$ cat src/rtl/pc_pkg.sv
// Shared types and constants for the PC / fetch-sequencing stage.
package pc_pkg;

  localparam int unsigned ADDR_W = 32;

  localparam logic [ADDR_W-1:0] RESET_PC_DEFAULT = 32'h0000_0000;
  localparam logic [ADDR_W-1:0] PC_STEP_DEFAULT  = 32'd4;

  // Fetch sequencer states.
  typedef enum logic [1:0] {
    BOOT  = 2'd0,
    REQ   = 2'd1,
    STALL = 2'd2
  } fetch_state_t;

  // Clear the byte-offset bits so a redirect always lands on a word boundary.
  function automatic logic [ADDR_W-1:0] align_word(input logic [ADDR_W-1:0] a);
    return {a[ADDR_W-1:2], 2'b00};
  endfunction

endpackage

$ cat src/rtl/pc_next_mux.sv
// Next-PC select: jump beats branch beats sequential advance beats hold.
module pc_next_mux
  import pc_pkg::*;
#(
  parameter logic [ADDR_W-1:0] PC_STEP = PC_STEP_DEFAULT
) (
  input  logic [ADDR_W-1:0] pc,
  input  logic              advance,
  input  logic              redirect_en,
  input  logic              jmp,
  input  logic [ADDR_W-1:0] jmp_target,
  input  logic              br_taken,
  input  logic [ADDR_W-1:0] br_target,
  output logic [ADDR_W-1:0] pc_next_c,
  output logic              redirect_c,
  output logic              misalign_c
);

  logic [ADDR_W-1:0] target_raw;

  // Prioritised target pick, alignment masking and misalignment detect.
  always_comb begin
    target_raw = jmp ? jmp_target : br_target;
    redirect_c = redirect_en & (jmp | br_taken);
    misalign_c = redirect_c & (target_raw[1:0] != 2'b00);
    if (redirect_c) begin
      pc_next_c = align_word(target_raw);
    end else if (advance) begin
      pc_next_c = ADDR_W'(pc + PC_STEP);
    end else begin
      pc_next_c = pc;
    end
  end

endmodule

$ cat src/rtl/pc_fetch_ctrl.sv
// Program counter and fetch sequencer feeding the IF/ID PC buffer.
module pc_fetch_ctrl
  import pc_pkg::*;
#(
  parameter logic [ADDR_W-1:0] RESET_PC = RESET_PC_DEFAULT,
  parameter logic [ADDR_W-1:0] PC_STEP  = PC_STEP_DEFAULT
) (
  input  logic              clk,
  input  logic              rst_n,
  input  logic              stall,
  input  logic              br_taken,
  input  logic [ADDR_W-1:0] br_target,
  input  logic              jmp,
  input  logic [ADDR_W-1:0] jmp_target,
  output logic              imem_req,
  output logic [ADDR_W-1:0] imem_addr,
  input  logic              imem_ack,
  output logic [ADDR_W-1:0] pc_out,
  output logic              pc_valid,
  output logic              misalign_err
);

  fetch_state_t      state_q, state_d;
  logic [ADDR_W-1:0] pc_q;
  logic [ADDR_W-1:0] pc_out_q, pc_out_d;
  logic              pc_valid_q, pc_valid_d;
  logic              req_q, req_d;
  logic              err_q, err_d;

  logic              fetch_ack_c;
  logic              redirect_en_c;
  logic [ADDR_W-1:0] pc_next_c;
  logic              redirect_c;
  logic              misalign_c;

  // An ack only counts while a request is actually on the bus.
  assign fetch_ack_c   = (state_q == REQ) & imem_ack;
  // Redirects are ignored during the single boot cycle.
  assign redirect_en_c = (state_q != BOOT);

  pc_next_mux #(
    .PC_STEP (PC_STEP)
  ) u_next (
    .pc          (pc_q),
    .advance     (fetch_ack_c),
    .redirect_en (redirect_en_c),
    .jmp         (jmp),
    .jmp_target  (jmp_target),
    .br_taken    (br_taken),
    .br_target   (br_target),
    .pc_next_c   (pc_next_c),
    .redirect_c  (redirect_c),
    .misalign_c  (misalign_c)
  );

  // Next-state and next-output decode. The state follows stall alone; a
  // redirect only changes the PC, and it squashes a same-cycle delivery.
  always_comb begin
    state_d    = state_q;
    pc_out_d   = pc_out_q;
    pc_valid_d = 1'b0;
    err_d      = err_q | misalign_c;

    unique case (state_q)
      BOOT: begin
        state_d = stall ? STALL : REQ;
      end
      REQ: begin
        state_d = stall ? STALL : REQ;
        if (imem_ack && !redirect_c) begin
          pc_valid_d = 1'b1;
          pc_out_d   = pc_q;
        end
      end
      STALL: begin
        state_d = stall ? STALL : REQ;
      end
      default: begin
        state_d = BOOT;
      end
    endcase

    req_d = (state_d == REQ);
  end

  // State and output registers.
  always_ff @(posedge clk or negedge rst_n) begin
    if (!rst_n) begin
      state_q    <= BOOT;
      pc_q       <= RESET_PC;
      pc_out_q   <= '0;
      pc_valid_q <= 1'b0;
      req_q      <= 1'b0;
      err_q      <= 1'b0;
    end else begin
      state_q    <= state_d;
      pc_q       <= pc_next_c;
      pc_out_q   <= pc_out_d;
      pc_valid_q <= pc_valid_d;
      req_q      <= req_d;
      err_q      <= err_d;
    end
  end

  assign imem_req     = req_q;
  assign imem_addr    = pc_q;
  assign pc_out       = pc_out_q;
  assign pc_valid     = pc_valid_q;
  assign misalign_err = err_q;

endmodule
$ cat config.mk
export PLATFORM = ihp-sg13g2
export DESIGN_NAME = pc_fetch_ctrl
export DESIGN_NICKNAME = d
export VERILOG_FILES = /design/src/rtl/pc_pkg.sv /design/src/rtl/pc_next_mux.sv /design/src/rtl/pc_fetch_ctrl.sv
export SDC_FILE = /design/constraint.sdc
export NUM_CORES = 1
export LEC_CHECK = 0
export BUFFER_PORTS_ARGS = -buffer_cell sg13g2_buf_4
export CORE_MARGIN = 20
export CORE_UTILIZATION = 35
export CTS_BUF_LIST = sg13g2_buf_4 sg13g2_buf_8
export DETAILED_ROUTE_END_ITERATION = 12
export SYNTH_ARGS = -nofsm -noshare
export SYNTH_HDL_FRONTEND = slang
export SYNTH_SLANG_ARGS = --single-unit
$ cat constraint.sdc
create_clock -name clk -period 3.1 [get_ports clk]
set_input_delay 0.31 -clock clk [delete_from_list [all_inputs] [get_ports clk]]
set_output_delay 0.31 -clock clk [all_outputs]
set_load 0.02 [all_outputs]
==> results of run 1 <==
-- cell families (layout without fill, tap and decap cells) --
logic type	count (synthesis)	after routing	synth area share, %
and+or+nand+nor	99	99	15.1
xor gates and xnor gates	25	25	6.01
muxes	57	57	17.1
DFF	64	64	51.9
AOI/OAI and AO/OA	38	38	6.19
buffers and inverters	29	187	3.57
other	1	4	0.120
-- worst max-delay path, stage by stage (launching register included) --
cell	delay [ns]
dfrbpq_1	0.25
nand4_1	0.35
nor3_2	0.23
buf_1	0.21
buf_1	0.20
nand4_1	0.17
xor2_1	0.13
o21ai_1	0.09
-- layout make-up --
| cell class | instances | area, um^2 | share of cell area (%) |
|---|---|---|---|
| sequential | 64 | 3140 | 37.2 |
| multi-input combinational | 219 | 2680 | 31.9 |
| timing repair buffer | 163 | 2150 | 25.5 |
| clock buffer | 17 | 392 | 4.65 |
| inverter | 7 | 38.1 | 0.452 |
| tie | 4 | 29.0 | 0.345 |
-- worst max path at each step --
stage / start / to / slack [ns] / depth (start not counted)
final: imem_addr[2]$_DFFE_PN0P_ / imem_addr[17]$_DFFE_PN0P_ / 1.33 / 7
after global routing: imem_addr[2]$_DFFE_PN0P_ / imem_addr[17]$_DFFE_PN0P_ / 1.16 / 7
after CTS: imem_addr[2]$_DFFE_PN0P_ / imem_addr[17]$_DFFE_PN0P_ / 1.30 / 7
after detailed placement: imem_ack / pc_out[22]$_DFFE_PN0P_ / 1.23 / 5
after global placement: imem_ack / pc_out[23]$_DFFE_PN0P_ / 1.27 / 5
after floorplan: imem_addr[2]$_DFFE_PN0P_ / imem_addr[28]$_DFFE_PN0P_ / 1.69 / 6
-- state kept, by name (all words and copies together) (netlist names) --
register	count
pc_valid	1
imem_addr	30
state_q	2
misalign_err	1
pc_out	30
-- cells in the final DEF (no fill, tap or decap), drive strengths merged --
| master | synthesis | final |
|---|---|---|
| tielo | 1 | 4 |
| mux2 | 57 | 57 |
| nand3b | 1 | 1 |
| and2 | 6 | 6 |
| inv | 7 | 7 |
| dfrbpq | 64 | 64 |
| xnor2 | 5 | 5 |
| a22oi | 2 | 2 |
| or2 | 1 | 1 |
| a221oi | 4 | 4 |
| a21o | 1 | 1 |
| buf | 22 | 180 |
| nor2 | 22 | 22 |
| nand2b | 2 | 2 |
| nor3 | 10 | 10 |
| nor4 | 2 | 2 |
| or4 | 1 | 1 |
| and3 | 3 | 3 |
| xor2 | 20 | 20 |
| nand2 | 20 | 20 |
| nand4 | 17 | 17 |
| a21oi | 15 | 15 |
| o21ai | 16 | 16 |
| nand3 | 11 | 11 |
| and4 | 3 | 3 |
-- layer usage --
| layer | wire (um) | global-route usage [%] | vias to the layer above |
|---|---|---|---|
| Metal1 | - | - | 1478 |
| Metal2 | 7590 | 16.5 | 1172 |
| Metal3 | 6470 | 10.9 | 26 |
| Metal4 | 69 | 0.0472 | 0 |
| Metal5 | 0 | 0 | - |
-- power breakdown --
group | internal (mW) | switching, mW | total (mW)
clock | 0.388 | 0.219 | 0.607
sequential | 1.36 | 0.113 | 1.47
combinational | 0.342 | 0.265 | 0.608
total | 2.09 | 0.597 | 2.69
==> metrics.md, run 1 <==
| Metric | Value |
|---|---|
| Reg clk slew, reported paths | 0.03 ns |
| Final WS setup | 1.33 ns |
| Vias in the first global route | ~2,900 |
| Drt via density | 5.65 |
| DR WL/cell | between 20 and 30 um |
| Worst R2R Start | imem_addr[2]$_DFFE_PN0P_ |
| CTS Root Cell | buf_4 |
| Distinct cell type count after synthesis | 30 |
| RSZ-0062 raised after global routing | false |
| Status | finished with violations |
| Hold-fix buffers, CTS | 0 |
| Boundary Pins | 137 |
| DP HPWL | ~12,000 um |
| Tapcells | 0 |
| Fraction of layout cells with a size suffix above 1 | 32.7% |
| Post_cts resized | 0 |
| P_leak | 588 nW |
| Worst hold slack | between 0.1 and 0.15 ns |
| Reg2reg setup slack | 1.33 ns |
| Layout Area Growth over Synthesis | 39.4% |
| Post CTS Setup Buffer Count | 0 |
| Power density cells | 319 nW/um^2 |
| Iter 0 DRT Violations | 108 |
| Largest cells by area after synthesis | dfrbpq_1, mux2_1, xor2_1 |
| Max-cap violation count | 0 |
| R2R depth | 7 |
| IO Port Bufs | approximately 130 |
| Initial antenna violation count | 0 |
| Fin. Hold Viols | 0 |
| Element type at the critical path end | flip-flop |
| Die width | 171 um |
| Worst-path maximum fanout | 8 |
| Area share of the largest cell type after synthesis | 51.9% |
| Clk buf depth | 2 |
| Start point of the worst hold path | stall |
| CTS tree | done |
| Hold depth | 2 |
| Final #Nets | 546 |
| First-pass GRT wire length | 21,200 um |
| Min-Delay Path Class | in -> reg |
| Row count | 34 |
| Final core utilization | 50.0% |
| WP data required | 3.30 ns |
| Core footprint | 16,800 um^2 |
| Tot Pwr | around 2.7 mW |
| Mapped Cells | 313 |
| Synth Register Bits | 64 |
| FILL cells | about 970 |
| Routed wire length | 14,100 um |
| Total global-route track usage | between 6 and 7% |
| Hold Crit Endpoint | state_q[0]$_DFF_PN0_ |
| Largest net degree at the start of global routing | 17 |
| # setup viols final | 0 |
| Placed cell areas | 8030 um^2 |
| Setup tns final | 0 ns |
| Worst-Margin Slew | approximately 0.71 ns |
| Die area | approximately 30,000 um^2 |
| Post-route cell area | about 8400 um^2 |
| GPL Wtd Cong | 0.570 |
| Finished Layout Cells | 474 |
| Register area share after synthesis | approximately half |
| FMAX | 0.564 GHz |
| Relative slew slack | 71.5% |
| Kind of critical path | reg -> reg |
| Max-fanout violation count | 1 |
| Antenna-violating nets left | 0 |
| Synth Cell Area | 6040 um^2 |
| Htree depth | 4 |
| Initial Utilization | 35.9% |
| DRC viols | 0 |
| Post-synth top cells | dfrbpq_1, mux2_1, nor2_1 |
| Most used DFF post-synth | dfrbpq_1 |
| Syn. warnings | 1 |
| Clock sink count | 64 |
| Synth area leader | dfrbpq_1 |
| Failing checks | fanout limit |
| Vert. Die Dim | 171 um |
| Clock Latency Late Sink | 0.33 ns |
| DP Worst Slack | 1.23 ns |
| Tmin final | 1.77 ns |
| Crit share post-route | approximately 57% |
| Most common cell in the netlist | dfrbpq_1 |
| Ant. Diodes | 0 |
| DR vias | 2,676 |
| Startpoint types | flip-flop |
| Max VDD drop | 0.00512 V |
| Clock Skew | 0.00405 ns |
| Router iterations before antenna repair | 4 |
| Num CTS Buffers | 17 |
| Capture instance of the worst register-to-register path | imem_addr[17]$_DFFE_PN0P_ |
| Placed cells | approximately 460 |
| Total global routing overflow | 0 |
| Avg Inst Size Synth | 19.3 um^2 |
| Slew Limit Fails | 0 |
| Critical Path AT | 1.97 ns |
Note: power is estimated with default switching activity, not from simulation.
==> run 2: changes to the inputs <==
ABC_AREA = 1   (was unset)
clock period = 1.8 ns   (was 3.1 ns; I/O delays follow)
==> run 2 against run 1 <==
Net effect: the flow finishes with violations (fanout limit, setup timing); clock skew rose by 0.0072 ns; first-iteration DRC count rose by 94%; setup slack lost 1.7 ns; sequential power is 73% higher; global-route usage rose by 1.5 points; sequential share of layout area decreased by 4.2 points; clock-buffer cell count unchanged; critical path depth is 12 higher; area after synthesis is 3.9% higher.
==> metrics.md, run 2 <==
| Metric | Value |
|---|---|
| Area share of the largest cell type after synthesis | 49.9% (-2.0 points) |
| Clock sink count | 64 (unchanged) |
| Clk buf depth | 2 (unchanged) |
| FMAX | 0.465 GHz (-17%) |
| IO Port Bufs | 132 (unchanged) |
| Final core utilization | 55.5% (+5.5 points) |
| Max VDD drop | 0.00922 V (+80%) |
| Most used DFF post-synth | dfrbpq_1 |
| Initial antenna violation count | 0 (unchanged) |
| Kind of critical path | reg -> reg |
| DP HPWL | 14,000 um (+19%) |
| # setup viols final | 11 (+11) |
| Drt via density | 5.45 (-3.4%) |
| Power density cells | 529 nW/um^2 (+66%) |
| Final #Nets | 757 (+39%) |
| Final WS setup | -0.349 ns (-1.67 ns) |
| Syn. warnings | 1 (unchanged) |
| CTS tree | done |
| R2R depth | 19 (+12) |
| Placed cell areas | 8640 um^2 (+7.6%) |
| Metal2 WL | 9290 um (+22%) |
| Tot Pwr | 5.04 mW (+87%) |
| Worst-path maximum fanout | 8 (unchanged) |
| Max-cap violation count | 0 (unchanged) |
| Max-fanout violation count | 1 (unchanged) |
| Num CTS Buffers | 17 (unchanged) |
| Tmin final | 2.15 ns (+0.374 ns) |
| Largest net degree at the start of global routing | 17 (unchanged) |
| Relative slew slack | 89.3% (+18 points) |
| CTS Root Cell | buf_4 |
| Die area | 30,300 um^2 (+3.0%) |
| Row count | 34 (unchanged) |
| Vias in the first global route | 4,059 (+39%) |
| First-pass GRT wire length | 27,900 um (+32%) |
| Startpoint types | flip-flop |
| Worst R2R Start | imem_addr[3]$_DFFE_PN0P_ |
| Antenna-violating nets left | 0 (unchanged) |
| Mapped Cells | 440 (+41%) |
| CP Launch Point | imem_addr[3]$_DFFE_PN0P_ |
| GPL Wtd Cong | 0.578 (+1.5%) |
| P_leak | 542 nW (-7.8%) |
| FILL cells | 988 (+1.5%) |
| Boundary Pins | 137 (unchanged) |
| Synth area leader | dfrbpq_1 |
| Critical Path AT | 2.36 ns (+0.39 ns) |
| Routed wl Metal4 | 473 um (+590%) |
| Most frequent cells in the layout | buf_4, buf_1, a21oi_1, nand2_1, dfrbpq_1 |
| Initial Utilization | 36.6% (+0.74 points) |
| Largest cells by area after synthesis | dfrbpq_1, a21oi_1, nand2_1 |
| Clock Skew | 0.0112 ns (+0.00718 ns) |
| Total global-route track usage | 8.20% (+1.5 points) |
| Vert. Die Dim | 174 um (+1.5%) |
| DRC viols | 0 (unchanged) |
| Tapcells | 0 (unchanged) |
| Synth Cell Area | 6280 um^2 (+3.9%) |
| DR WL/cell | 25.4 um (-15%) |
| Core footprint | 17,100 um^2 (+1.8%) |
| Post-route cell area | 9530 um^2 (+13%) |
| Commonest non-fill, non-tap cell in the layout | buf_4 |
| Router iterations before antenna repair | 4 (unchanged) |
| Reg clk slew, reported paths | 0.03 ns (about the same) |
| RSZ-0062 raised after global routing | true |
| Min-Delay Path Class | in -> async |
| Iter 0 DRT Violations | 209 (+94%) |
| Fin. Hold Viols | 0 (unchanged) |
| Most common cell in the netlist | nand2_1 |
| Worst-Margin Slew | 0.268 ns (-0.446 ns) |
| WP data required | 2.02 ns (-1.28 ns) |
| Layout Area Growth over Synthesis | 51.7% |
| DR WL Metal3 | 8010 um (+24%) |
| Post-synth top cells | nand2_1, a21oi_1, dfrbpq_1 |
| Fraction of layout cells with a size suffix above 1 | 28.7% (-4.0 points) |
| Worst Setup EP | imem_addr[30]$_DFFE_PN0P_ |
| Slew Limit Fails | 0 (unchanged) |
| Routed wire length | 17,800 um (+26%) |
| Htree depth | 4 (unchanged) |
| Capture instance of the worst register-to-register path | imem_addr[30]$_DFFE_PN0P_ |
| Element type at the critical path end | flip-flop |
| Avg Inst Size Synth | 14.3 um^2 (-26%) |
| Total global routing overflow | 0 (unchanged) |
| Distinct cell type count after synthesis | 24 (-20%) |
| Status | finished with violations |
| DR vias | 3,818 (+43%) |
| Die width | 174 um (+1.5%) |
| Register area share after synthesis | 49.9% (-2.0 points) |
| Crit share post-route | 119% (+62 points) |
| Synth Register Bits | 64 (unchanged) |
| Failing checks | fanout limit, setup timing |
| Clock Latency Late Sink | 0.34 ns (about the same) |
| Reg2reg setup slack | -0.35 ns (-1.67 ns) |
| Ant. Diodes | 0 (unchanged) |
## run 2: cell types whose count changed in the layout (fill, tap and decap cells not counted), moves of 8 or more
cell     before  now
buf_2         3   12
mux2_1       56    3
a22oi_1       2   14
buf_1        28  105
nor3_2        1   16
nand2_2       0    8
nand2_1      20   68
xor2_1       20    0
inv_1         7   56
a21oi_1      15   68
nor2_1       22   46
## run 2: how the worst min path moves through the flow
stage | start | slack [ns] | to | cells past startpoint
detailed placement | state_q[1]$_DFF_PN0_ | 0.28 | state_q[1]$_DFF_PN0_ | 1
global placement | state_q[1]$_DFF_PN0_ | 0.27 | state_q[0]$_DFF_PN0_ | 1
finish | rst_n | 0.04 | pc_out[7]$_DFFE_PN0P_ | 1
floorplan | stall | 0.23 | state_q[0]$_DFF_PN0_ | 1
CTS | rst_n | 0.03 | pc_out[5]$_DFFE_PN0P_ | 1
global route | rst_n | 0.01 | pc_out[7]$_DFFE_PN0P_ | 1
## run 2: logic make-up after synthesis
logic type             share of synthesized area [%]
AOI/OAI and AO/OA                               15.9
buffers and inverters                           7.72
DFF                                             49.9
muxes                                          0.867
other                                          0.116
and+or+nand+nor                                 25.5
## run 2: metal layers
metal / global-route usage [%] / part of all wire, % / vias up
Metal5: 0 / 0.11 / -
Metal4: 0.149 / 2.7 / 2
Metal3: 13.1 / 45 / 86
Metal2: 20.3 / 52 / 1705
Metal1: - / - / 2025
## run 2: critical path, cell delays in order (launching register included)
cell and delay, ns:
dfrbpq_2 0.20, nand3_1 0.12, nor3_2 0.14, nand4_1 0.14
buf_1 0.11, nor3_2 0.08, nand4_1 0.17, nor3_2 0.12
nand4_1 0.11, buf_2 0.10, nor3_2 0.08, nand4_1 0.10
buf_2 0.11, nor3_2 0.09, buf_8 0.11, nand2_2 0.05
nand2_2 0.04, nand3_1 0.07, nand2_1 0.05, nand2_1 0.05
## run 2: layout make-up
type	count	area (um^2)	share of cell area, %
clock buffers	17	392	4.11
repair buffers	253	2860	30.1
multi-input cells	300	2750	28.8
clock inverters	15	81.6	0.857
tie cells	4	29.0	0.305
flip-flops and latches	64	3140	33.0
inverters	47	270	2.84
## run 2: where the power goes
part | internal [mW] | total, mW | switching [mW]
clock | 0.695 | 1.15 | 0.451
sequential | 2.37 | 2.54 | 0.176
combinational | 0.635 | 1.35 | 0.710
total | 3.70 | 5.04 | 1.34
## run 2: through the flow
step                instances  worst slack (ns)  setup TNS [ns]  hold slack (ns)
floorplan                 443            -0.296           -1.62            0.233
global placement          628            -0.201           -1.26            0.272
detailed placement        628            -0.294           -2.06            0.284
CTS                       709            -0.286           -2.99           0.0321
global route              700            -0.562           -4.92           0.0105
finish                    700            -0.349           -2.56           0.0370
## run 2: repair_timing
action | 4_1_cts | 5_1_grt
endpoints found under the setup margin | 10 | 18
hold buffers | 1 | 0
endpoints found under the hold margin | 2 | 0
resized for setup | 16 | 11
setup buffers | 48 | 11
pin swaps | 13 | 17
cloned | 0 | 0
==> run 3: changes to the inputs <==
CTS_BUF_LIST = sg13g2_buf_16   (was sg13g2_buf_4 sg13g2_buf_8)
==> run 3 against run 2 <==
Net effect: global-route usage decreased by 0.058 points; utilization increased by 2.1 points; fmax increased by 1.5%; flip-flop and latch count unchanged; via count decreased by 0.63%; the run still ends with fanout limit, setup timing unresolved; combinational power about the same; clock-buffer cell count unchanged; sequential power about the same; largest cell class unchanged; cell area increased by 3.8%; clock skew decreased by 0.0014 ns; final cell count unchanged; critical path depth decreased by 1.
==> metrics.md, run 3 (synthesized netlist as in run 2, its figures left out) <==
| Metric | Value |
|---|---|
| Worst-Margin Slew | 0.279 ns (+0.0105 ns) |
| IO Port Bufs | 132 (unchanged) |
| WP data required | 1.89 ns (-0.13 ns) |
| CP peak stage delay | 0.19 ns (about the same) |
| DP HPWL | 14,000 um (unchanged) |
| Worst-path maximum fanout | 8 (unchanged) |
| Initial Utilization | 36.6% (unchanged) |
| Initial antenna violation count | 0 (unchanged) |
| Placed cell areas | 8640 um^2 (unchanged) |
| DRC viols | 0 (unchanged) |
| Final WS setup | -0.316 ns (+0.0322 ns) |
| Total global routing overflow | 0 (unchanged) |
| Max VDD drop | 0.0171 V (+86%) |
| CTS Root Cell | buf_16 |
| Startpoint types | flip-flop |
| Slew Limit Fails | 0 (unchanged) |
| Fraction of layout cells with a size suffix above 1 | 28.3% (-0.43 points) |
| Clock Latency Late Sink | 0.21 ns (-0.13 ns) |
| Relative slew slack | 88.9% (-0.42 points) |
| FILL cells | 969 (-1.9%) |
| Antenna-violating nets left | 0 (unchanged) |
| Most frequent cells in the layout | buf_4, buf_1, a21oi_1, nand2_1, dfrbpq_1 |
| Cell mode on critical path | nor3_2 |
| Num CTS Buffers | 17 (unchanged) |
| Grt Metal2 use | 20.1% (-0.24 points) |
| Commonest non-fill, non-tap cell in the layout | buf_4 |
| Failing checks | fanout limit, setup timing |
| Row count | 34 (unchanged) |
| Hold Crit Endpoint | state_q[0]$_DFF_PN0_ |
| Clock Skew | 0.00983 ns (-0.00140 ns) |
| Worst R2R Start | imem_addr[4]$_DFFE_PN0P_ |
| Crit share post-route | 118% (-1.8 points) |
| Die width | 174 um (unchanged) |
| Capture instance of the worst register-to-register path | imem_addr[28]$_DFFE_PN0P_ |
| Tot Pwr | 5.83 mW (+16%) |
| Slowest CP cell | dfrbpq_2 |
| WP buf/inv | 3 (-1) |
| Clock sink count | 64 (unchanged) |
| DR vias | 3,794 (-0.63%) |
| Iter 0 DRT Violations | 156 (-25%) |
| Critical Path AT | 2.21 ns (-0.15 ns) |
| Htree depth | 4 (unchanged) |
| DP Worst Slack | -0.294 ns (unchanged) |
| Core footprint | 17,100 um^2 (unchanged) |
| Max-cap violation count | 0 (unchanged) |
| FMAX | 0.473 GHz (+1.5%) |
| Router iterations before antenna repair | 4 (unchanged) |
| Vert. Die Dim | 174 um (unchanged) |
| Drt via density | 5.42 (-0.63%) |
| Final #Nets | 757 (unchanged) |
| Start point of the worst hold path | stall |
| Ant. Diodes | 0 (unchanged) |
| Element type at the critical path end | flip-flop |
| Boundary Pins | 137 (unchanged) |
| DR WL/cell | 25.3 um (-0.28%) |
| Power density cells | 590 nW/um^2 (+12%) |
| Reg clk slew, reported paths | 0.02 ns (about the same) |
| Number of cells on the critical path | 18 (-1) |
| Layout Area Growth over Synthesis | 57.4% |
| Cell Chain, Critical Path | nand3_1 -> nor3_2 -> nand4_1 -> nor3_2 -> nand4_1 -> nor3_2 -> nand4_1 -> buf_2 -> nor3_2 -> nand4_1 -> buf_2 -> nor3_2 -> buf_8 -> nand2_2 -> nand2_2 -> nand3_1 -> nand2_1 -> nand2_1 |
| Fin. Hold Viols | 0 (unchanged) |
| Hold depth | 2 |
| Total global-route track usage | 8.14% (-0.058 points) |
| Post-route cell area | 9890 um^2 (+3.8%) |
| GRT Metal4 Usage | 0% (-0.15 points) |
| CP top delay family | simple AND/OR/NAND/NOR gates |
| Max-fanout violation count | 1 (unchanged) |
| First-pass GRT wire length | 27,900 um (-0.21%) |
| Kind of critical path | reg -> reg |
| Tapcells | 0 (unchanged) |
| Die area | 30,300 um^2 (unchanged) |
| Metal3 global-route usage | 13.2% (+0.091 points) |
| Reg2reg setup slack | -0.32 ns (+0.03 ns) |
| RSZ-0062 raised after global routing | true |
| Vias in the first global route | 4,050 (-0.22%) |
| # setup viols final | 12 (+1) |
| P_leak | 529 nW (-2.3%) |
| Min-Delay Path Class | in -> reg |
| Tmin final | 2.12 ns (-0.0322 ns) |
| Largest net degree at the start of global routing | 17 (unchanged) |
| Busiest grt layer | Metal2 |
| Routed wire length | 17,700 um (-0.28%) |
| Status | finished with violations |
| GPL Wtd Cong | 0.578 (unchanged) |
| R2R depth | 18 (-1) |
| CTS tree | done |
| Clk buf depth | 2 (unchanged) |
## run 3: cell types whose count changed in the layout (fill, tap and decap cells not counted), sizes merged
cell / change
buf: +1
dlygate4sd3: -1
## run 3: worst max-delay path by stage
stage,to,start,slack (ns)
2_1_floorplan,imem_addr[31]$_DFFE_PN0P_,imem_addr[2]$_DFFE_PN0P_,-0.30
3_3_place_gp,imem_addr[30]$_DFFE_PN0P_,imem_addr[3]$_DFFE_PN0P_,-0.20
3_5_place_dp,imem_addr[28]$_DFFE_PN0P_,imem_addr[3]$_DFFE_PN0P_,-0.29
4_1_cts,imem_addr[28]$_DFFE_PN0P_,imem_addr[3]$_DFFE_PN0P_,-0.27
5_1_grt,imem_addr[30]$_DFFE_PN0P_,imem_addr[4]$_DFFE_PN0P_,-0.52
6_report,imem_addr[28]$_DFFE_PN0P_,imem_addr[4]$_DFFE_PN0P_,-0.32
## run 3: metrics by stage
stage                     instances  setup TNS, ns  hold WS (ns)  utilization [%]
after global placement          628          -1.26         0.272             50.4
after detailed placement        628          -2.06         0.284             50.4
final                           700          -2.27         0.100             57.6
after CTS                       706          -2.77        0.0868             57.7
after global routing            700          -4.64        0.0939             57.6
after floorplan                 443          -1.62         0.233                -
## run 3: timing repair
action | CTS | global route
hold buffers | 0 | 0
endpoints found under the hold margin | 0 | 0
setup buffers | 46 | 15
resized for setup | 15 | 10
pin swaps | 10 | 15
setup endpoints to repair | 10 | 18
## run 3: power by group
part	switching [mW]	total (mW)	internal, mW
logic	0.707	1.34	0.633
clock network	0.556	1.94	1.38
registers	0.177	2.55	2.37
## run 3: layer usage
layer,routed length [um],up-vias
Metal1,-,2027
Metal5,0,-
Metal3,8040,73
Metal4,424,0
Metal2,9280,1694
## run 3: layout make-up
class / count / area [um^2] / area share, %
Sequential cell: 64 / 3140 / 31.8
Clock buffer: 17 / 771 / 7.80
Timing Repair Buffer: 253 / 2850 / 28.9
Clock inverter: 15 / 81.6 / 0.826
Inverter: 47 / 269 / 2.72
Multi-Input combinational cell: 300 / 2740 / 27.7
Tie cell: 4 / 29.0 / 0.294
